File: config.mk
export PLATFORM = asap7
export DESIGN_NAME = store_seq_flat
export DESIGN_NICKNAME = d
export VERILOG_FILES = /design/src/rtl/mix_pkg.sv /design/src/rtl/store_seq_if.sv /design/src/rtl/fieldS.sv /design/src/rtl/store_seq.sv /design/src/flat_wrapper.sv
export SDC_FILE = /design/constraint.sdc
export NUM_CORES = 1
export LEC_CHECK = 0
export ABC_AREA = 1
export BUFFER_PORTS_ARGS = -buffer_cell BUFx2_ASAP7_75t_R
export CAP_MARGIN = 20
export CORE_MARGIN = 2
export CORE_UTILIZATION = 45
export CORNER = WC
export DETAILED_ROUTE_END_ITERATION = 10
export PLACE_DENSITY = 0.65
export SLEW_MARGIN = 20
export SYNTH_ARGS = -nofsm -noshare
export SYNTH_HDL_FRONTEND = slang
export SYNTH_SLANG_ARGS = --single-unit
export TNS_END_PERCENT = 20
File: constraint.sdc
# times in ps, capacitances in fF
create_clock -name clk -period 845 [get_ports clk]
set_input_delay 0 -clock clk [delete_from_list [all_inputs] [get_ports clk]]
set_output_delay 0 -clock clk [all_outputs]
set_load 10 [all_outputs]
File: src/rtl/mix_pkg.sv
// Shared MIX datapath definitions: word layout, store-sequencer states,
// and the field-spec validity test.
package mix_pkg;

  localparam int unsigned MixWordW = 31;
  localparam int unsigned ByteW    = 6;
  localparam int unsigned NumBytes = 5;
  localparam int unsigned SignBit  = 30;

  // F = 8L+R for the whole word (0:5)
  localparam logic [5:0] FULL_FIELD = 6'o05;

  typedef enum logic [1:0] {
    StIdle,
    StRead,
    StWait,
    StWrite
  } state_e;

  // Field L:R is meaningful only when L <= R <= 5
  function automatic logic field_ok(input logic [5:0] f);
    return (f[5:3] <= f[2:0]) && (f[2:0] <= 3'd5);
  endfunction

  // LSB position of MIX byte k (1 = leftmost, 5 = rightmost)
  function automatic int unsigned byte_lsb(input int unsigned k);
    return (NumBytes - k) * ByteW;
  endfunction

endpackage

File: src/rtl/store_seq_if.sv
// Store request and main-memory port bundle for store_seq.
// master: the sequencer side; slave: requester plus memory side.
interface store_seq_if #(
  parameter int unsigned ADDR_W = 12,
  parameter int unsigned WORD_W = 31
) ();

  logic              req_valid;
  logic              req_ready;
  logic [ADDR_W-1:0] req_addr;
  logic [WORD_W-1:0] req_reg;
  logic [5:0]        req_field;

  logic [ADDR_W-1:0] mem_addr;
  logic              mem_rd;
  logic [WORD_W-1:0] mem_rdata;
  logic              mem_wr;
  logic [WORD_W-1:0] mem_wdata;

  logic              done;
  logic              err;

  modport master (
    input  req_valid, req_addr, req_reg, req_field, mem_rdata,
    output req_ready, mem_addr, mem_rd, mem_wr, mem_wdata, done, err
  );

  modport slave (
    output req_valid, req_addr, req_reg, req_field, mem_rdata,
    input  req_ready, mem_addr, mem_rd, mem_wr, mem_wdata, done, err
  );

endinterface

File: src/rtl/fieldS.sv
// Field-store merge: bytes max(L,1)..R of the old word take the register's
// rightmost bytes, the sign is replaced only when L=0. An invalid field
// leaves the old word untouched.
module fieldS
  import mix_pkg::*;
(
  input  logic [MixWordW-1:0] in_word,
  input  logic [MixWordW-1:0] data_word,
  input  logic [5:0]          field,
  output logic [MixWordW-1:0] out_word
);

  logic [2:0] fl;
  logic [2:0] fr;
  logic [2:0] first;

  // Combinational byte merge
  always_comb begin
    fl       = field[5:3];
    fr       = field[2:0];
    first    = (fl == 3'd0) ? 3'd1 : fl;
    out_word = data_word;
    if (field_ok(field)) begin
      if (fl == 3'd0) begin
        out_word[SignBit] = in_word[SignBit];
      end
      for (int unsigned b = 1; b <= NumBytes; b++) begin
        // Target byte b pulls register byte 5-(R-b), right-aligning the source
        if (b >= 32'(first) && b <= 32'(fr)) begin
          out_word[byte_lsb(b) +: ByteW] =
            in_word[byte_lsb(NumBytes - (32'(fr) - b)) +: ByteW];
        end
      end
    end
  end

endmodule

File: src/rtl/store_seq.sv
// MIX memory-store sequencer: read-modify-write for partial fields, a single
// write for the full word (0:5).
// Optional macro STORE_FCHK_EN: reject fields with L>R or R>5 in IDLE,
// pulsing err with done and touching no memory.
module store_seq
  import mix_pkg::*;
#(
  parameter int unsigned ADDR_W = 12,
  parameter int unsigned WORD_W = 31
) (
  input logic         clk,
  input logic         rst_n,
  store_seq_if.master bus
);

  state_e            state_q, state_d;
  logic [ADDR_W-1:0] addr_q;
  logic [WORD_W-1:0] reg_q;
  logic [WORD_W-1:0] data_q;
  logic [5:0]        field_q;
  logic              done_q;
  logic              accept;
  logic              fchk_bad;
  logic [WORD_W-1:0] merged;

  fieldS u_fields (
    .in_word  (reg_q),
    .data_word(data_q),
    .field    (field_q),
    .out_word (merged)
  );

  // Next-state logic and request acceptance
  always_comb begin
    state_d  = state_q;
    accept   = 1'b0;
    fchk_bad = 1'b0;
    unique case (state_q)
      StIdle: begin
        if (bus.req_valid) begin
          accept = 1'b1;
`ifdef STORE_FCHK_EN
          if (!field_ok(bus.req_field)) begin
            fchk_bad = 1'b1;
            state_d  = StIdle;
          end else
`endif
          if (bus.req_field == FULL_FIELD) begin
            state_d = StWrite;
          end else begin
            state_d = StRead;
          end
        end
      end
      StRead:  state_d = StWait;
      StWait:  state_d = StWrite;
      StWrite: state_d = StIdle;
      default: state_d = StIdle;
    endcase
  end

  // State register; reset aborts any in-flight store
  always_ff @(posedge clk or negedge rst_n) begin
    if (!rst_n) begin
      state_q <= StIdle;
    end else begin
      state_q <= state_d;
    end
  end

  // Request latches, read-data capture and the completion pulse
  always_ff @(posedge clk or negedge rst_n) begin
    if (!rst_n) begin
      addr_q  <= '0;
      reg_q   <= '0;
      field_q <= '0;
      data_q  <= '0;
      done_q  <= 1'b0;
    end else begin
      if (accept) begin
        addr_q  <= bus.req_addr;
        reg_q   <= bus.req_reg;
        field_q <= bus.req_field;
      end
      if (state_q == StWait) begin
        data_q <= bus.mem_rdata;
      end
      done_q <= (state_q == StWrite) || fchk_bad;
    end
  end

`ifdef STORE_FCHK_EN
  logic err_q;

  // Invalid-field flag, pulses alongside done
  always_ff @(posedge clk or negedge rst_n) begin
    if (!rst_n) begin
      err_q <= 1'b0;
    end else begin
      err_q <= fchk_bad;
    end
  end
  assign bus.err = err_q;
`else
  assign bus.err = 1'b0;
`endif

  // Memory strobes; write data depends only on registered state, never on
  // mem_rdata, and every output is zero outside its strobe
  always_comb begin
    bus.req_ready = (state_q == StIdle);
    bus.mem_rd    = (state_q == StRead);
    bus.mem_wr    = (state_q == StWrite);
    bus.mem_addr  = '0;
    bus.mem_wdata = '0;
    bus.done      = done_q;
    if (bus.mem_rd || bus.mem_wr) begin
      bus.mem_addr = addr_q;
    end
    if (bus.mem_wr) begin
      bus.mem_wdata = (field_q == FULL_FIELD) ? reg_q : merged;
    end
  end

endmodule
File: src/flat_wrapper.sv
// flat-port wrapper written by rule: the top's interface ports become plain ports
module store_seq_flat import mix_pkg::*;
#(
  parameter int unsigned ADDR_W = 12,
  parameter int unsigned WORD_W = 31
)
  (clk, rst_n, bus_req_valid, bus_req_addr, bus_req_reg, bus_req_field, bus_mem_rdata, bus_req_ready, bus_mem_addr, bus_mem_rd, bus_mem_wr, bus_mem_wdata, bus_done, bus_err);
  store_seq_if #(.ADDR_W(ADDR_W), .WORD_W(WORD_W)) bus_i ();
  input logic clk;
  input logic rst_n;
  input wire logic [$bits(bus_i.req_valid)-1:0] bus_req_valid;
  input wire logic [$bits(bus_i.req_addr)-1:0] bus_req_addr;
  input wire logic [$bits(bus_i.req_reg)-1:0] bus_req_reg;
  input wire logic [$bits(bus_i.req_field)-1:0] bus_req_field;
  input wire logic [$bits(bus_i.mem_rdata)-1:0] bus_mem_rdata;
  output wire logic [$bits(bus_i.req_ready)-1:0] bus_req_ready;
  output wire logic [$bits(bus_i.mem_addr)-1:0] bus_mem_addr;
  output wire logic [$bits(bus_i.mem_rd)-1:0] bus_mem_rd;
  output wire logic [$bits(bus_i.mem_wr)-1:0] bus_mem_wr;
  output wire logic [$bits(bus_i.mem_wdata)-1:0] bus_mem_wdata;
  output wire logic [$bits(bus_i.done)-1:0] bus_done;
  output wire logic [$bits(bus_i.err)-1:0] bus_err;
  assign bus_i.req_valid = bus_req_valid;
  assign bus_i.req_addr = bus_req_addr;
  assign bus_i.req_reg = bus_req_reg;
  assign bus_i.req_field = bus_req_field;
  assign bus_i.mem_rdata = bus_mem_rdata;
  assign bus_req_ready = bus_i.req_ready;
  assign bus_mem_addr = bus_i.mem_addr;
  assign bus_mem_rd = bus_i.mem_rd;
  assign bus_mem_wr = bus_i.mem_wr;
  assign bus_mem_wdata = bus_i.mem_wdata;
  assign bus_done = bus_i.done;
  assign bus_err = bus_i.err;
  store_seq #(.ADDR_W(ADDR_W), .WORD_W(WORD_W)) u_core (.clk(clk), .rst_n(rst_n), .bus(bus_i));
endmodule
File: asap7_excerpts/config.mk
# Excerpt of asap7/config.mk
# The design's config.mk overrides what is set with ?=.
export DONT_USE_CELLS          = *x1p*_ASAP7* *xp*_ASAP7*
export DONT_USE_CELLS          += SDF* ICG*
export PLACE_DENSITY ?= 0.60
export MIN_ROUTING_LAYER       ?= M2
export MIN_CLK_ROUTING_LAYER   ?= M4
export MAX_ROUTING_LAYER       ?= M7
File: asap7_excerpts/tech.lef
# Excerpt of asap7/lef/asap7_tech_1x_201209.lef
LAYER M2
  TYPE ROUTING ;
  DIRECTION HORIZONTAL ;
  WIDTH 0.018 ;
  PITCH 0.045 0.036 ;
END M2
LAYER M3
  TYPE ROUTING ;
  DIRECTION VERTICAL ;
  PITCH 0.036 ;
  WIDTH 0.018 ;
END M3
LAYER M4
  TYPE ROUTING ;
  DIRECTION HORIZONTAL ;
  PITCH 0.048 ;
  WIDTH 0.024 ;
END M4
LAYER M5
  TYPE ROUTING ;
  DIRECTION VERTICAL ;
  PITCH 0.048 ;
  WIDTH 0.024 ;
END M5
LAYER M6
  TYPE ROUTING ;
  DIRECTION HORIZONTAL ;
  PITCH 0.064 ;
  WIDTH 0.032 ;
END M6
LAYER M7
  TYPE ROUTING ;
  DIRECTION VERTICAL ;
  PITCH 0.064 ;
  WIDTH 0.032 ;
  TYPE ROUTING ;
  DIRECTION VERTICAL ;
END M7
# Excerpt of asap7/lef/asap7sc7p5t_28_R_1x_220121a.lef
SITE asap7sc7p5t
  CLASS CORE ;
  SIZE 0.054 BY 0.270 ;
END asap7sc7p5t
File: asap7_excerpts/setRC.tcl
# Excerpt of asap7/setRC.tcl
# kohm/um and fF/um, for estimates until the routed wires are extracted.
set_layer_rc -layer M2 -resistance 4.62311E-02 -capacitance 1.84542E-01
set_layer_rc -layer M3 -resistance 3.63251E-02 -capacitance 1.53955E-01
set_layer_rc -layer M4 -resistance 2.03083E-02 -capacitance 1.89434E-01
set_layer_rc -layer M5 -resistance 1.93005E-02 -capacitance 1.71593E-01
set_layer_rc -layer M6 -resistance 1.18619E-02 -capacitance 1.76146E-01
set_layer_rc -layer M7 -resistance 1.25311E-02 -capacitance 1.47030E-01
set_wire_rc -signal -resistance 3.23151E-02 -capacitance 1.73323E-01
set_wire_rc -clock -resistance 5.13971E-02 -capacitance 1.44549E-01
File: asap7_excerpts/cells.lib
/* Excerpt of the cell library that the flow read, with its values unchanged. Cells: for some kinds
   of gate, the type with the most instances after synthesis of run 1. It also covers part of the
   worst setup path after synthesis of run 1. Delay tables are given for some arcs of that path. The
   other tables are samples, cut to their first index points. All files have the units and
   conditions of the first. Other cells, attributes and tables are omitted. */
/* asap7/lib/NLDM/asap7sc7p5t_AO_RVT_SS_nldm_211120.lib.gz */
library (asap7sc7p5t_AO_RVT_SS_nldm_211120) {
  delay_model : table_lookup;
  capacitive_load_unit (1,ff);
  leakage_power_unit : "1pW";
  time_unit : "1ps";
  voltage_unit : "1V";
  nom_temperature : 100;
  nom_voltage : 0.63;
  operating_conditions (PVT_0P63V_100C) {
    process : 1;
    temperature : 100;
    voltage : 0.63;
  }
  lu_table_template (delay_template_7x7_x1) {
    variable_1 : input_net_transition;
    variable_2 : total_output_net_capacitance;
  }
  power_lut_template (power_template_7x7_x1) {
    variable_1 : input_transition_time;
    variable_2 : total_output_net_capacitance;
  }
  cell (AOI21x1_ASAP7_75t_R) {
    area : 0.11664;
    leakage_power () {
      value : 1808.77;
    }
    pin (Y) {
      direction : output;
      function : "(!A1 * !B) + (!A2 * !B)";
      timing () {
        related_pin : "A2";
        timing_sense : negative_unate;
        timing_type : combinational;
        cell_rise (delay_template_7x7_x1) {
          index_1 ("5, 10, 20, 40, 80, 160, 320");
          index_2 ("0.36, 0.72, 1.44, 2.88, 5.76, 11.52, 23.04");
          values ( \
            "12.5109, 14.838, 19.4455, 28.5967, 46.8341, 83.2848, 156.095", \
            "13.9075, 16.2542, 20.8773, 30.0598, 48.3105, 84.7338, 157.555", \
            "16.424, 18.8221, 23.4439, 32.6812, 50.951, 87.3792, 160.26", \
            "19.9613, 22.8421, 28.1972, 37.7186, 55.9967, 92.5412, 165.263", \
            "24.6821, 28.2825, 34.9589, 46.445, 66.3129, 102.806, 175.137", \
            "30.551, 35.4307, 43.721, 58.2718, 82.5245, 122.307, 196.061", \
            "38.846, 44.9548, 55.9164, 74.4732, 104.993, 154.73, 236.706" \
          );
        }
      }
      internal_power () {
        related_pin : "B";
        when : "(!A1 * !A2)";
        rise_power (power_template_7x7_x1) {
          index_1 ("5, 10, 20");
          index_2 ("0.36, 0.72");
          values ( \
            "0.200652, 0.203109", \
            "0.197194, 0.198497", \
            "0.193203, 0.194486" \
          );
        }
      }
    }
    pin (A1) {
      direction : input;
      capacitance : 1.02945;
    }
    pin (A2) {
      direction : input;
      capacitance : 0.885352;
    }
    pin (B) {
      direction : input;
      capacitance : 1.06635;
    }
  }
}
/* asap7/lib/NLDM/asap7sc7p5t_SEQ_RVT_SS_nldm_220123.lib */
library (asap7sc7p5t_SEQ_RVT_SS_nldm_220123) {
  power_lut_template (passive_power_template_7x1) {
    variable_1 : input_transition_time;
  }
  cell (DFFASRHQNx1_ASAP7_75t_R) {
    area : 0.37908;
    leakage_power () {
      value : 4004.39;
    }
    pin (QN) {
      direction : output;
      function : "IQN";
    }
    pin (CLK) {
      direction : input;
      capacitance : 0.433982;
      internal_power () {
        when : "(!D * !RESETN * !SETN * !QN)";
        rise_power (passive_power_template_7x1) {
          index_1 ("5, 10");
          values ( \
            "0.212268, 0.210696" \
          );
        }
      }
    }
    pin (D) {
      direction : input;
      capacitance : 0.527811;
    }
    pin (RESETN) {
      direction : input;
      capacitance : 0.704025;
    }
    pin (SETN) {
      direction : input;
      capacitance : 1.02641;
    }
    ff (IQN,IQNN) {
      clear : "!SETN";
      clocked_on : "CLK";
      next_state : "!D";
      preset : "!RESETN";
    }
  }
}
/* asap7/lib/NLDM/asap7sc7p5t_SIMPLE_RVT_SS_nldm_211120.lib.gz */
library (asap7sc7p5t_SIMPLE_RVT_SS_nldm_211120) {
  lu_table_template (delay_template_7x7_x1) {
    variable_1 : input_net_transition;
    variable_2 : total_output_net_capacitance;
  }
  cell (AND2x2_ASAP7_75t_R) {
    area : 0.08748;
    pin (Y) {
      direction : output;
      function : "(A * B)";
      timing () {
        related_pin : "B";
        timing_sense : positive_unate;
        timing_type : combinational;
        cell_rise (delay_template_7x7_x1) {
          index_1 ("5, 10, 20, 40, 80, 160, 320");
          index_2 ("1.44, 2.88, 5.76, 11.52, 23.04, 46.08, 92.16");
          values ( \
            "27.9971, 33.6814, 43.6938, 62.556, 99.6417, 173.513, 321.044", \
            "29.6422, 35.3243, 45.3045, 64.2141, 101.282, 175.126, 322.664", \
            "32.8624, 38.5289, 48.544, 67.4141, 104.511, 178.392, 325.949", \
            "39.1545, 44.7979, 54.791, 73.6516, 110.788, 184.788, 332.309", \
            "48.3686, 54.1786, 64.3634, 83.3068, 120.4, 194.307, 341.884", \
            "61.0362, 67.081, 77.093, 96.362, 133.583, 207.427, 354.98", \
            "77.367, 84.0879, 94.6544, 113.627, 150.68, 225.064, 372.528" \
          );
        }
      }
    }
    pin (A) {
      direction : input;
      capacitance : 0.447496;
    }
    pin (B) {
      direction : input;
      capacitance : 0.490388;
    }
  }
  cell (NAND2x1_ASAP7_75t_R) {
    area : 0.08748;
    leakage_power () {
      value : 1019.9;
    }
    pin (Y) {
      direction : output;
      function : "(!A) + (!B)";
      timing () {
        related_pin : "A";
        timing_sense : negative_unate;
        timing_type : combinational;
        cell_rise (delay_template_7x7_x1) {
          index_1 ("5, 10, 20, 40, 80, 160, 320");
          index_2 ("0.72, 1.44, 2.88, 5.76, 11.52, 23.04, 46.08");
          values ( \
            "15.0962, 19.883, 29.2549, 47.7918, 84.6969, 158.391, 305.688", \
            "16.7544, 21.5823, 30.9931, 49.4975, 86.3887, 160.096, 307.408", \
            "20.3222, 25.1208, 34.5319, 53.1347, 90.0094, 163.691, 310.89", \
            "27.0473, 32.5429, 42.1174, 60.3528, 97.3364, 171.251, 318.23", \
            "36.5192, 44.0199, 56.3233, 75.6876, 112.783, 186.234, 333.076", \
            "49.6106, 59.9014, 76.6312, 102.907, 143.096, 216.843, 363.528", \
            "67.8863, 81.7722, 104.887, 140.586, 195.538, 278.349, 425.004" \
          );
        }
      }
    }
    pin (A) {
      direction : input;
      capacitance : 0.924899;
    }
    pin (B) {
      direction : input;
      capacitance : 0.924444;
    }
  }
  cell (NOR2x1_ASAP7_75t_R) {
    area : 0.08748;
    leakage_power () {
      value : 1352.53;
    }
    pin (Y) {
      direction : output;
      function : "(!A * !B)";
    }
    pin (A) {
      direction : input;
      capacitance : 0.940205;
    }
    pin (B) {
      direction : input;
      capacitance : 0.955654;
    }
  }
}
# Word-level counts from Yosys, hierarchy flattened
# Cells that the tools add are included.
[op_classes]
magnitude_cmp = 12
n_eq_ne = 6
mux = 16
n_addsub = 15
n_reduce_logical = 9
n_mul = 5
shifts = 5
[op_table]
columns = ["op", "n"]
rows = [
  ["31-bit by 33-bit variable part select with 6-bit output", 5],
  ["32-bit by 2-bit multiplier with 31-bit output (second input constant)", 5],
  ["31-bit 2-to-1 mux", 3],
  ["6-bit 2-to-1 mux", 5],
  ["4-bit by 5-bit subtractor with 6-bit output (first input constant)", 5],
  ["4-bit by 4-bit subtractor with 5-bit output (first input constant)", 5],
  ["6-bit by 3-bit == test with 1-bit output (second input constant)", 2],
  ["12-bit 2-to-1 mux", 1],
  ["2-bit one-hot mux with 4 select lines", 1],
  ["3-bit by 2-bit subtractor with 4-bit output (second input constant)", 2],
  ["3-bit by 3-bit subtractor with 4-bit output (second input constant)", 2],
  ["2-bit by 3-bit greater-or-equal comparator with 1-bit output (first input constant)", 2],
  ["3-bit greater-or-equal comparator (first input constant)", 2],
  ["2-bit by 3-bit less-or-equal comparator with 1-bit output (first input constant)", 2],
  ["3-bit less-or-equal comparator (first input constant)", 2],
  ["1-bit logical AND", 6],
  ["2-bit == test (second input constant)", 2],
  ["2-bit 2-to-1 mux", 2],
  ["3-bit by 1-bit subtractor with 4-bit output (second input constant)", 1],
  ["1-bit by 3-bit greater-or-equal comparator with 1-bit output (first input constant)", 1],
  ["1-bit by 3-bit less-or-equal comparator with 1-bit output (first input constant)", 1],
  ["3-bit less-or-equal comparator", 1],
  ["3-bit less-or-equal comparator (second input constant)", 1],
  ["3-bit zero test", 1],
  ["6 further kinds", 8],
]
[word_totals]
inputBits = 83
reg_bits = 83
elab_cells = 74

# Depth between registers and ports, before layout
# Gate-level depths: netlist of run 1.
[depth]
depth_word = 9
mapped_depth = 13
mapped_depth_nobuf = 9

# By module
# From an unflattened synthesis of run 1, not the netlist that was laid out.
[unflattened]
cells_unflattened = 1037
area_unflattened_um2 = 122.355
[modules_own_cells]
columns = ["module", "instances", "area_per_inst_um2", "seq_area_each_um2", "cells_per_inst"]
rows = [
  ["store_seq", 1, 68.993, 31.464, 480],
  ["fieldS", 1, 53.363, 0.000, 557],
]

# Worst setup path after synthesis of run 1
# OpenSTA, ideal clock, no wires.
[synth_timing]
path_kind = "reg2out"
from = "register u_core.field_q[1]"
to = "output port bus_mem_wdata[29]"
stages_incl_launch_ff = 14
required_ps = 845.0
slack_ps = 95.0
t_arrival_ps = 750.0
cell_sequence = "DFFASRHQNx1 BUFx6f INVx3 BUFx2 BUFx2 FAx1 BUFx2 AND2x2 INVx1 AOI21x1 NOR2x1 NAND2x1 NAND2x1 AOI21x1"
[synth_via]
elab_chain_len = 9
word_cells_on_any_way = 15
[synth_lines]
columns = ["element", "line", "rtl"]
rows = [
  ["start: declaration", "store_seq.sv:20", "logic [5:0] field_q;"],
  ["start signal: assignment", "store_seq.sv:83", "field_q <= bus.req_field;"],
  ["3-bit by 1-bit subtractor with 4-bit output", "fieldS.sv:31", "in_word[byte_lsb(NumBytes - (32'(fr) - b)) +: ByteW];"],
  ["4-bit by 4-bit subtractor with 5-bit output", "fieldS.sv:31", ""],
  ["4-bit by 5-bit subtractor with 6-bit output", "mix_pkg.sv:27", "return (NumBytes - k) * ByteW;"],
  ["32-bit by 2-bit multiplier with 31-bit output", "mix_pkg.sv:27", ""],
  ["31-bit by 33-bit variable part select with 6-bit output", "fieldS.sv:31", ""],
  ["6-bit 2-to-1 mux", "fieldS.sv:29", "if (b >= 32'(first) && b <= 32'(fr)) begin"],
  ["31-bit 2-to-1 mux", "fieldS.sv:23", "if (field_ok(field)) begin"],
  ["31-bit 2-to-1 mux (*)", "store_seq.sv:121", "bus.mem_wdata = (field_q == FULL_FIELD) ? reg_q : merged;"],
  ["31-bit 2-to-1 mux (*)", "store_seq.sv:120", "if (bus.mem_wr) begin"],
  ["end: declaration", "flat_wrapper.sv:20", "output wire logic [$bits(bus_i.mem_wdata)-1:0] bus_mem_wdata;"],
]
# Mark *: on every way between the ends. The rest lies on a longest branch, timed or not.

# Final worst setup path of run 1
[layout_timing]
from = "register u_core.field_q[2]"
to = "output port bus_mem_wdata[26]"
# Same word-level chain as after synthesis.

# Cells and area after synthesis of run 1, for the excerpt's cell types
[synth_cell_usage]
columns = ["cell_type", "n", "total_area_um2"]
rows = [
  ["NOR2x1", 140, 12.247],
  ["AOI21x1", 127, 14.813],
  ["NAND2x1", 126, 11.022],
  ["DFFASRHQNx1", 83, 31.464],
  ["AND2x2", 14, 1.225],
  ["other types (28)", 393, 35.211],
  ["all cells", 883, 105.982],
]

# Cell delays on the worst setup path before layout of run 1
# OpenSTA, ideal clock, no wires.
[synth_launch]
path_kind = "reg2out"
launch_clock_arrival_ps = 0.0
[synth_arcs]
columns = ["cell_type", "pins", "edge_in_out", "in_slew_ps", "fanout", "load_fF", "arc_delay_ps"]
rows = [
  ["DFFASRHQNx1", "CLK -> QN", "rise -> fall", 0.0, 1, 1.12, 83.7],
  ["BUFx6f", "A -> Y", "fall -> fall", 40.5, 7, 7.14, 40.6],
  ["INVx3", "A -> Y", "fall -> rise", 19.8, 6, 6.10, 23.3],
  ["BUFx2", "A -> Y", "rise -> rise", 33.2, 10, 8.35, 57.7],
  ["BUFx2", "A -> Y", "rise -> rise", 64.5, 10, 7.71, 64.4],
  ["FAx1", "B -> SN", "rise -> rise", 60.7, 3, 2.38, 113.9],
  ["BUFx2", "A -> Y", "rise -> rise", 127.8, 10, 9.09, 81.6],
  ["AND2x2", "B -> Y", "rise -> rise", 71.7, 5, 4.95, 59.5],
  ["INVx1", "A -> Y", "rise -> fall", 43.7, 7, 6.69, 51.8],
  ["AOI21x1", "B -> Y", "fall -> rise", 71.5, 1, 0.91, 31.6],
  ["NOR2x1", "A -> Y", "rise -> fall", 39.1, 1, 0.89, 24.5],
  ["NAND2x1", "A -> Y", "fall -> rise", 23.2, 1, 0.92, 22.8],
  ["NAND2x1", "A -> Y", "rise -> fall", 25.9, 1, 0.88, 16.6],
  ["AOI21x1", "A2 -> Y", "fall -> rise", 20.6, 1, 10.00, 77.9],
]
[synth_capture]
t_arrival_ps = 750.0
required_ps = 845.0
slack_ps = 95.0

==> impl.org, run 1 <==
** Outcome
- Result of the run :: finished clean

** Place
- Once detailed placement completed, the half-perimeter wirelength came to approximately 2300 um.
- In this run the tool buffered the top-level ports with between 100 and 150 buffer cells.
- Routability-driven placement finished with a final weighted congestion of 0.607.

** Clocking
- TritonCTS clock tree :: built
- Clock-pin slew on the worst setup and hold paths :: about 43 ps
- Clock sink count :: between 80 and 90
- Clock tree synthesis selected as its root buffer the cell BUFx4_ASAP7_75t_R.
- Clock latency on the worst-skew pair, taken at its later pin, is around 100 ps.
- Maximum number of buffers from clock root to sink :: 2
- TritonCTS buffer count :: 9
- # Post-CTS Setup Buffers :: 0
- The clock tree synthesis step divided the H-tree into 3 levels.

** Job
- Number of max-cap violations :: 0

** Cells and area
- Compared with the post-synthesis result, the final layout area differs by 33.4%.
- Core Util, Final :: between 60% and 70%
- Of the cells placed in the final design, the portion with a size suffix greater than 1 is between 30% and 40%.
- Number of nets in the layout :: approximately 1400
- 0 antenna diodes ended up in the layout.

** Synthesis
- Yosys warning count :: 1
- Cells after Synth :: 883
- Flip-flop and latch count after synthesis :: 83
- Post-synthesis average cell area :: ~0.12 um2
- The synthesized netlist occupies a cell area of around 110 um2.
- Register area share after synthesis :: between 20 and 30%
- Unique masters post-synth :: 33

** Timing
- Highest achievable clock rate :: between 1 and 1.5 GHz
- In the final timing run, aggregate negative setup slack is 0 ps.
- Slew headroom :: between 20% and 30%
- Final setup violation count :: 0
- Final worst hold slack :: between 4 and 5 ps
- Portion of the clock cycle consumed by the worst path in the final layout :: between 90% and 100%
- Pins Over Slew Limit :: 0
- Slew at the pin closest to its max-slew limit :: approximately 230 ps
- Final setup skew :: about 7.2 ps
- Clock period minus worst slack :: 789 ps
- Number of hold violations in the final report :: 0
- Setup repair after global routing missed its margin :: false

** Global route
- Vias in the first global route :: approximately 8700
- Entering global routing, the biggest net connects between 70 and 80 pins.
- Sum of overflow across all layers after global routing :: 0
- Wire length of the first global-routing pass :: 4710 um
- Overall fraction of global-route tracks in use :: 9.85%

** Power
- Cell leakage power :: 1400 nW
- Total power divided by cell area :: 8150 nW/um2
- Peak ir drop on the vdd network :: roughly 2.9 mV

** Worst setup path
- Data on the critical path is required at its endpoint by between 800 and 900 ps.
- Launch point of the worst path :: u_core.field_q[2]
- STA classifies the critical path startpoint as a register.
- Crit path kind :: register to output port
- Type of element capturing the critical path :: output port
- At the worst endpoint, the arrival time is between 700 and 800 ps.
- Launch instance of the worst register-to-register path :: u_core.state_q[0]
- Along the worst path, the maximum fanout reaches 8.

** Drt
- Count of TritonRoute iterations in the first routing pass :: 4
- Detailed Route Iter0 Violations :: ~220
- Dividing the detail-routed wire length by the instance count gives roughly 2.1 um.
- After detailed routing, the number of vias per cell comes to ~6.7.
- The detail route stage leaves a number of antenna-violating nets equal to 0.
- Total routed wirelength :: 3050 um
- In the routed design, unresolved DRC markers number 0.
- The final route contains between 9000 and 10000 vias.

** Die
- Overall die area :: roughly 370 um2
- Width of the chip :: 19.3 um
- The initialized floorplan defines 56 standard-cell rows.
- The floorplan step set the die height to slightly below 20 um.
- Pin placement for this block handled roughly 130 I/O pins.
- Core Area :: 231 um2
- Once the floorplan was initialized, standard cells occupied between 40% and 50% of the core.

** Min path
- The path class of the tightest hold or removal check is primary input to register.
- Hold path start :: bus_req_reg[13]
## Yosys cell counts (all sizes together)
cell / number / area, um2
AOI22: 6 / 0.875
NAND3: 10 / 1.60
AND3: 18 / 1.57
OAI22: 4 / 0.583
OR4: 1 / 0.102
OA211: 1 / 0.117
OA21: 37 / 3.78
OR3: 6 / 0.525
BUF: 56 / 4.36
AOI211: 2 / 0.350
AOI21: 127 / 14.8
AO21: 113 / 9.89
AO22: 1 / 0.131
NAND2: 130 / 11.6
AND5: 1 / 0.117
INV: 67 / 3.06
NOR2: 141 / 12.4
DFFASRHQN: 83 / 31.5
AND4: 1 / 0.102
OR2: 7 / 0.612
OA22: 1 / 0.146
AND2: 14 / 1.22
FA: 1 / 0.204
TIELO: 1 / 0.0437
XOR2: 2 / 0.321
OAI21: 51 / 5.95
TIEHI: 1 / 0.0437
## kinds of logic (layout without fill, tap and decap cells)
logic type	after synthesis	in the layout	synth area share, %
other	2	84	0.0825
buffers and inverters	123	502	7.00
adders and majority gates	1	1	0.193
AOI/OAI and AO/OA	343	343	34.6
xor gates and xnor gates	2	2	0.303
DFF	83	83	29.7
and+or+nand+nor	329	329	28.2
## report_power, final
part	leakage (nW)	switching (mW)	internal (mW)
clock network	26.9	0.0372	0.0194
logic	1170	0.565	0.317
registers	202	0.0533	0.159
## critical path, stage by stage (launching register included)
cell and delay (ps):
DFFASRHQNx1_ASAP7_75t_R 151, FAx1_ASAP7_75t_R 109, BUFx2_ASAP7_75t_R 68, NOR2x1_ASAP7_75t_R 71, INVx1_ASAP7_75t_R 90, AOI21x1_ASAP7_75t_R 41, AOI21x1_ASAP7_75t_R 23, AOI21x1_ASAP7_75t_R 22
NAND2x1_ASAP7_75t_R 22, AOI21x1_ASAP7_75t_R 22, BUFx2_ASAP7_75t_R 70
## timing repair
item | in CTS | in global routing
setup endpoints to repair | 0 | 0
endpoints found under the hold margin | 130 | 28
hold buffers | 238 | 34
## sequential cells by signal (all words and copies together) (netlist names)
name,count
u_core.data_q,31
u_core.reg_q,31
u_core.field_q,6
u_core.state_q,2
u_core.addr_q,12
u_core.bus.done,1
## worst paths after layout
check | end | slack (ps) | depth (start not counted)
worst min register to register | u_core.data_q[12] | 107 | 2
max in group asynchronous | u_core.reg_q[11] | 737 | 5
worst max register to register | u_core.reg_q[28] | 322 | 6
worst max-delay path | bus_mem_wdata[26] | 56 | 10
min in group asynchronous | u_core.data_q[25] | 11 | 5
worst min-delay path | u_core.reg_q[13] | 4 | 5
## area by class of cell
class,count,area (um2)
tie,84,3.67
fill,1314,89.7
sequential,83,31.5
tap,112,3.27
clock buffer,9,0.919
inverter,67,3.08
clock inverter,7,1.14
timing repair buffer,419,30.9
multi-input combinational,675,67.0
## layout by cell type, fill, tap and decap left out, drive strengths merged, types with 4 or more instances in the layout
master     count
OA21          37
OR3            6
OAI21         51
AND2          14
TIEHI         83
AOI21        127
NOR2         141
DFFASRHQN     83
OAI22          4
OR2            7
INV           72
AOI22          6
AO21         113
BUF          428
NAND3         10
NAND2        130
AND3          18
## through the flow
step           cell area, um2  std cells  setup slack, ps  total power, mW
3_5_place_dp              119       1168              175             1.03
6_report                  141       1456             56.0             1.15
3_3_place_gp              119       1168              190             1.02
2_1_floorplan             110        965             95.0            0.910
4_1_cts                   139       1422             61.6             1.15
5_1_grt                   141       1456             24.2             1.20
## metal layers
metal | vias up | wire length [um] | global-route usage (%)
M1 | 3752 | - | -
M2 | 5235 | 1130 | 22.9
M3 | 645 | 1470 | 19.7
M4 | 107 | 344 | 3.14
M5 | 2 | 106 | 2.23
M6 | 0 | 0 | 0
M7 | - | 0 | 0
Note: power is estimated with default switching activity, not from simulation.
==> run 2, diff against run 1 <==
Settings changed: CTS_BUF_LIST set to BUFx8_ASAP7_75t_R BUFx16f_ASAP7_75t_R.
==> run 2 against run 1 <==
Critical path depth stayed put. Core utilization down 1.8 points. Clock skew decreased by 2.7 ps. Sequential power about the same. Global-route usage is essentially flat. Worst hold slack worse by 1.1 ps. Power down 1.3%. Critical endpoint unchanged.
==> impl.org, run 2 (synthesis results as in run 1) <==
** Clocking
- # Post-CTS Setup Buffers :: 0 (unchanged)
- TritonCTS clock tree :: built
- The clock-pin slew of the registers on the worst-case setup and hold paths came to 27 ps (-15 ps).
- The CTS H-tree depth came to 3 (unchanged).
- The clock sink total came to 83 (unchanged).
- The maximum clock path buffer count is 2 (unchanged).
- The number of buffers created by CTS is 9 (unchanged).
- Skew-Pair Late Insertion Delay :: 80 ps (-18 ps)
- CTS placed an instance of BUFx8_ASAP7_75t_R at the clock tree root.

** Timing
- The final count of pins violating max slew is 0 (unchanged).
- The post-route fraction of the period consumed by the critical path is 90.7% (-2.7 points).
- Clock period minus worst slack :: 766 ps (-22.5 ps)
- The largest clock skew in the final design came to 4.57 ps (-2.67 ps).
- The number of failing hold endpoints at the final stage is 0 (unchanged).
- The relative slew slack came to 29.8% (+0.53 points).
- The total negative setup slack was 0 ps (unchanged).
- The number of endpoints failing setup at the final stage is 0 (unchanged).
- Highest achievable clock rate :: 1.30 GHz (+2.9%)
- Setup repair after global routing left no endpoint under its margin.
- The transition time of the tightest slew-check pin was 224 ps (-1.71 ps).

** Cells and area
- The count of antenna diodes in the layout is 0 (unchanged).
- Fin cells :: 1389 (-4.6%)
- Area added between synthesis and finish :: 29.4%
- The library cell used most frequently in the layout, excluding fill and tap cells, is BUFx2_ASAP7_75t_R.
- The net count reported at finish came to 1356 (-4.7%).
- The fraction of layout instances using a drive strength above 1 is 34.7% (-3.3 points).
- The largest registers in the layout are u_core.data_q: 31 flops, u_core.reg_q: 31 flops, u_core.addr_q: 12 flops.
- The top cell types in the final layout, fill and taps aside, are 346 x BUFx2_ASAP7_75t_R, 140 x NOR2x1_ASAP7_75t_R, 127 x AOI21x1_ASAP7_75t_R, 126 x NAND2x1_ASAP7_75t_R, 113 x AO21x1_ASAP7_75t_R.

** Die
- I/O Pins :: 131 (unchanged)
- Initial standard-cell utilization of the core :: 45.9% (unchanged)
- The area of the die was 374 um2 (unchanged).
- Core Area :: 231 um2 (unchanged)
- Row cnt :: 56 (unchanged)
- The die extent in x came to 19.3 um (unchanged).
- The floorplan die height was 19.3 um (unchanged).

** Drt
- Routed length on M4 :: 333 um (-3.2%)
- The remaining antenna violation count after routing is 0 (unchanged).
- Routed wirelength normalized by instance count :: 2.17 um (+3.4%)
- The final wirelength came to 3010 um (-1.3%).
- The length of the first detailed-routing pass in iterations came to 4 (unchanged).
- Overall via count from detail_route :: 9432 (-3.2%)
- Detailed Route Iter0 Violations :: 244 (+9.4%)
- The wire length on M3 is 1450 um (-1.8%).
- M2 routed wirelength after detailed routing :: 1120 um (about the same)
- DRC violations left :: 0 (unchanged)
- Via-to-Cell Ratio :: 6.79 (+1.5%)

** Power
- The internal portion of total power was 0.486 mW (-1.8%).
- Peak ir drop on the vdd network :: 2.87 mV (about the same)
- The leakage dissipation is 1340 nW (-3.9%).
- The power dissipated by switching net loads came to 0.650 mW (-0.85%).
- Design Power :: 1.14 mW (-1.3%)
- Total power divided by cell area :: 8300 nW/um2 (+1.8%)
- The clock share of power was 6.2% (+1.3 points).
- Sequential Power Share :: 18.8% (+0.3 points)
- The fraction of power spent switching nets was 57.1% (+0.24 points).
- The part of the power in combinational logic is 75.0% (-1.6 points).

** Place
- The number of placed instances, taps included is 1168 (unchanged).
- The count of buffers inserted at the top-level ports is 129 (unchanged).
- Total half-perimeter wirelength after legalization and detailed placement :: 2280 um (unchanged)
- Final GP Congestion :: 0.607 (unchanged)

** Worst setup path
- The worst setup path is captured at an output port.
- The critical path buffer and inverter count came to 3 (unchanged).
- CP max stage delay :: 143 ps (-8 ps)
- In this design, the critical path's most frequently occurring cell is AOI21x1_ASAP7_75t_R.
- The arrival time at the worst endpoint is 766 ps (-23 ps).
- Type of origin of the critical path :: register
- The total number of cells along the worst setup path came to 10 (unchanged).
- The data required time at the worst endpoint was 845 ps (about the same).
- Reg2Reg Depth :: 6 (unchanged)
- Walking the worst path, the cells encountered are FAx1, BUFx2, NOR2x1, INVx1, AOI21x1, AOI21x1, AOI21x1, NAND2x1, AOI21x1, BUFx2.
- Crit path kind :: register to output port
- On the critical path the largest part of the delay comes from buffers and inverters.
- Cell type of the slowest stage on the worst timing path :: DFFASRHQNx1_ASAP7_75t_R
- CP max FO :: 8 (unchanged)

** Min path
- Hold Path Class :: primary input to register
- Worst hold path depth :: 4 (-1)

** Global route
- The aggregate global routing overflow is 0 (unchanged).
- The via count of the first global-routing pass was 8560 (-1.8%).
- The first-pass GRT wire length is 4670 um (-0.79%).
- The largest net degree at the start of global routing came to 75 (unchanged).
- The aggregate global-route resource usage was 9.81% (-0.041 points).

** Job
- The number of maximum-capacitance constraint violations came to 0 (unchanged).

** Outcome
- The run finished with clean final reports.
[run 2: changes by cell type in the layout (fill, tap and decap cells not counted), sizes merged]
cell / delta
BUF: -67
[run 2: cell type report]
| type | count | area, um2 |
|---|---|---|
| Fill cell | 1329 | 93.9 |
| Tie cell | 84 | 3.67 |
| Sequential cell | 83 | 31.5 |
| Timing Repair Buffer | 352 | 26.0 |
| Inverter | 67 | 3.08 |
| Clock inverter | 7 | 1.14 |
| Clock buffer | 9 | 1.57 |
| Multi-Input combinational cell | 675 | 67.0 |
| Tap cell | 112 | 3.27 |
[run 2: final timing paths]
check | from | end | slack (ps)
min in group asynchronous | rst_n | u_core.data_q[25] | 14
hold reg to reg | u_core.data_q[6] | u_core.data_q[6] | 102
max in group asynchronous | rst_n | u_core.reg_q[13] | 744
setup reg to reg | u_core.state_q[0] | u_core.reg_q[28] | 328
hold / removal | bus_req_reg[29] | u_core.reg_q[29] | 3
setup / recovery | u_core.field_q[2] | bus_mem_wdata[26] | 79
[run 2: per-stage QoR]
stage	hold slack (ps)	setup slack (ps)	cell area [um2]	utilization [%]
6_report	3.26	78.6	137	59.4
5_1_grt	0.409	51.5	137	59.4
4_1_cts	0.148	85.5	137	59.3
3_5_place_dp	36.4	175	119	51.7
3_3_place_gp	36.2	190	119	51.7
2_1_floorplan	-28.2	95.0	110	-
[run 2: worst reg2reg max path, delay by kind of cell (launching register included)]
kind,cells,stage delay [ps]
DFF,1,94
AOI/OAI and AO/OA,1,40
and+or+nand+nor,2,141
buffers and inverters,3,237
[run 2: layer usage]
metal,up-vias,track usage [%]
M7,-,0
M6,0,0
M5,2,2.34
M4,105,3.21
M3,616,19.5
M2,5091,22.8
M1,3618,-
[run 2: power by group through the flow]
| stage | combinational (mW) | sequential [mW] | clock (mW) |
|---|---|---|---|
| floorplan | 0.712 | 0.198 | 0 |
| global placement | 0.809 | 0.215 | 0 |
| detailed placement | 0.812 | 0.215 | 0 |
| CTS | 0.848 | 0.213 | 0.0723 |
| global route | 0.888 | 0.217 | 0.0750 |
| finish | 0.854 | 0.213 | 0.0710 |
[run 2: what timing repair did]
item                                   CTS  global route
hold buffers                           204             1
endpoints found under the hold margin  130             1
setup endpoints to repair                0             0
==> run 3, diff against run 2 <==
Settings changed: HOLD_SLACK_MARGIN set to 8.0.
==> run 3 against run 2 <==
Core utilization rose by 1.1 points. Combinational power is 2.9% higher. Cell count increased by 2.4%. Cell area grew 1.8%. Sequential share of layout area is 0.41 points lower. Sequential power about the same.
==> impl.org, run 3 (synthesis results as in run 1) <==
** Outcome
- The run finished with clean final reports.

** Power
- The sequential group share of total power came to 18.4% (-0.4 points).
- Total power divided by cell area :: 8340 nW/um2 (+0.47%)
- Cell leakage power :: 1380 nW (+2.5%)
- The power dissipated by switching net loads was 0.656 mW (+0.93%).
- The part of the power in combinational logic came to 75.5% (+0.5 points).
- The fraction of power spent switching nets was 56.4% (-0.76 points).
- Total internal power :: 0.506 mW (+4.1%)
- The largest vdd supply drop came to 2.88 mV (+0.46%).
- Design Power :: 1.16 mW (+2.3%)
- Share of power burned in the clock network :: 6.1% (about the same)

** Worst setup path
- Cell type of the slowest stage on the worst timing path :: DFFASRHQNx1_ASAP7_75t_R
- The most numerous cell type found on the critical path is AOI21x1_ASAP7_75t_R.
- The maximum fanout along the worst path is 8 (unchanged).
- Req. time, crit path :: 845 ps (about the same)
- CP Data Arrival Time :: 766 ps (about the same)
- The signal on the critical path passes through FAx1, BUFx2, NOR2x1, INVx1, AOI21x1, AOI21x1, AOI21x1, NAND2x1, AOI21x1, BUFx2.
- Type of element capturing the critical path :: output port
- Type of origin of the critical path :: register
- CP max stage delay :: 144 ps (about the same)
- The critical path is of the register to output port type.

** Clocking
- Maximum number of buffers from clock root to sink :: 2 (unchanged)
- TritonCTS clock tree :: built
- H-tree depth :: 3 (unchanged)
- The insertion delay of the later-clocked pin in the worst-skew pair was 79 ps (about the same).
- The clock sink total came to 83 (unchanged).
- Clock tree root buffer cell :: BUFx8_ASAP7_75t_R
- The clock-pin slew of the registers on the worst-case setup and hold paths came to 28 ps (about the same).
- TritonCTS buffer count :: 9 (unchanged)

** Timing
- Slew headroom :: 24.1% (-5.8 points)
- Final setup skew :: 4.61 ps (+0.0320 ps)
- The minimum clock period is 766 ps (-0.800 ps).
- The number of endpoints failing setup at the final stage came to 0 (unchanged).
- Setup repair after global routing left no endpoint under its margin.
- The total negative setup slack came to 0 ps (unchanged).
- The post-route fraction of the period consumed by the critical path is 90.6% (-0.095 points).
- The maximum clock frequency came to 1.31 GHz (+0.10%).
- Final worst-path setup slack :: 79.4 ps (+0.800 ps)
- Number of hold violations in the final report :: 0 (unchanged)
- The final count of pins violating max slew is 0 (unchanged).
- The transition time of the tightest slew-check pin was 243 ps (+18.5 ps).

** Die
- The count of pins on the block boundary came to 131 (unchanged).
- The standard-cell row count is 56 (unchanged).
- The area of the die came to 374 um2 (unchanged).
- The standard cell core area is 231 um2 (unchanged).
- The floorplan die height was 19.3 um (unchanged).
- The effective utilization at floorplan is 45.9% (unchanged).
- The die extent in x came to 19.3 um (unchanged).

** Drt
- The remaining routing DRC violations came to 0 (unchanged).
- The ratio of routed vias to standard cells was 6.67 (-1.8%).
- The M4 routed wirelength came to 315 um (-5.4%).
- Routed wirelength normalized by instance count :: 2.12 um (-1.9%)
- The remaining antenna violation count after routing came to 0 (unchanged).
- The M2 wire length came to 1140 um (+1.4%).
- Total routed wirelength :: 3020 um (+0.50%)
- Overall via count from detail_route :: 9490 (+0.61%)
- The wire length on M3 was 1460 um (+1.2%).
- After detailed routing, no signal wire sits above M5.
- Detailed Route Iter0 Violations :: 198 (-19%)
- Count of TritonRoute iterations in the first routing pass :: 4 (unchanged)

** Place
- Final GP Congestion :: 0.607 (unchanged)
- Total half-perimeter wirelength after legalization and detailed placement :: 2280 um (unchanged)
- Worst setup timing slack at the placement stage :: 175 ps (unchanged)
- The count of buffers inserted at the top-level ports was 129 (unchanged).

** Min path
- The min-delay analysis places its worst path in the category primary input to asynchronous set/reset pin.

** Cells and area
- Area added between synthesis and finish :: 31.8%
- Layout fillers :: 1322 (-0.53%)
- Fraction of final layout cells sized beyond drive strength 1 :: 36.4% (+1.7 points)
- The library cells used most frequently in the layout, excluding fill and tap cells, are 380 x BUFx2_ASAP7_75t_R, 140 x NOR2x1_ASAP7_75t_R, 127 x AOI21x1_ASAP7_75t_R, 126 x NAND2x1_ASAP7_75t_R, 113 x AO21x1_ASAP7_75t_R.
- The multi-input combinational cell area was 67.0 um2 (unchanged).
- Commonest non-fill, non-tap cell in the layout :: BUFx2_ASAP7_75t_R
- The net count reported at finish came to 1390 (+2.5%).
- The largest registers in the layout are u_core.data_q: 31 flops, u_core.reg_q: 31 flops, u_core.addr_q: 12 flops.
- The count of antenna diodes in the layout came to 0 (unchanged).
- The sequential standard cell area was 31.5 um2 (unchanged).

** Global route
- Pin count of the biggest net entering global routing :: 75 (unchanged)
- The aggregate global-route resource usage is 9.89% (+0.072 points).
- Vias in the first global route :: 8754 (+2.3%)
- The first-pass GRT wire length came to 4720 um (+0.90%).
- The aggregate global routing overflow was 0 (unchanged).

** Job
- Number of max-cap violations :: 0 (unchanged)
[run 3: power groups by stage]
stage / Sequential [mW] / Clock, mW / Combinational (mW)
finish: 0.214 / 0.0710 / 0.879
global route: 0.217 / 0.0750 / 0.915
CTS: 0.213 / 0.0723 / 0.874
detailed placement: 0.215 / 0 / 0.812
global placement: 0.215 / 0 / 0.809
floorplan: 0.198 / 0 / 0.712
[run 3: worst max-delay path: cells and delay by family, from the launching register on]
family,cells,cell delay (ps)
AND/OR/NAND/NOR,2,92
buffers and inverters,3,226
adder cells (fa/ha/maj),1,112
flip-flops,1,143
AO/OA/AOI/OAI,4,107
[run 3: area by class of cell]
cell class	count	share of cell area (%)
timing repair buffer	386	20.4
inverter	67	2.20
clock buffer	9	1.13
tie	84	2.63
tap	112	2.34
multi-input combinational	675	48.0
sequential	83	22.5
clock inverter	7	0.814
[run 3: final timing paths]
| path | from | end | slack (ps) | depth (start not counted) |
|---|---|---|---|---|
| hold / removal | rst_n | u_core.data_q[25] | 10 | 4 |
| setup reg to reg | u_core.state_q[0] | u_core.reg_q[28] | 315 | 6 |
| setup / recovery | u_core.field_q[2] | bus_mem_wdata[26] | 79 | 10 |
| max in group asynchronous | rst_n | u_core.reg_q[2] | 744 | 4 |
| min in group clk | bus_req_valid | u_core.state_q[1] | 13 | 4 |
| hold reg to reg | u_core.data_q[12] | u_core.data_q[12] | 107 | 2 |
[run 3: per-layer routing]
layer | vias up | GRT usage [%]
M4 | 102 | 3.20
M3 | 553 | 19.8
M2 | 5149 | 22.8
M5 | 0 | 2.35
M6 | 0 | 0
M7 | - | 0
M1 | 3686 | -
[run 3: timing repair]
item | 4_1_cts | 5_1_grt
setup buffers | 0 | 0
hold buffers | 239 | 0
endpoints found under the hold margin | 130 | 0
[run 3: metrics by stage]
step                      area, um2  hold slack [ps]  std cells  utilization [%]
final                           140             9.69       1423             60.4
after detailed placement        119             36.4       1168             51.7
after global placement          119             36.2       1168             51.7
after CTS                       140             11.1       1423             60.4
after global routing            140             10.7       1423             60.4
after floorplan                 110            -28.2        965                -
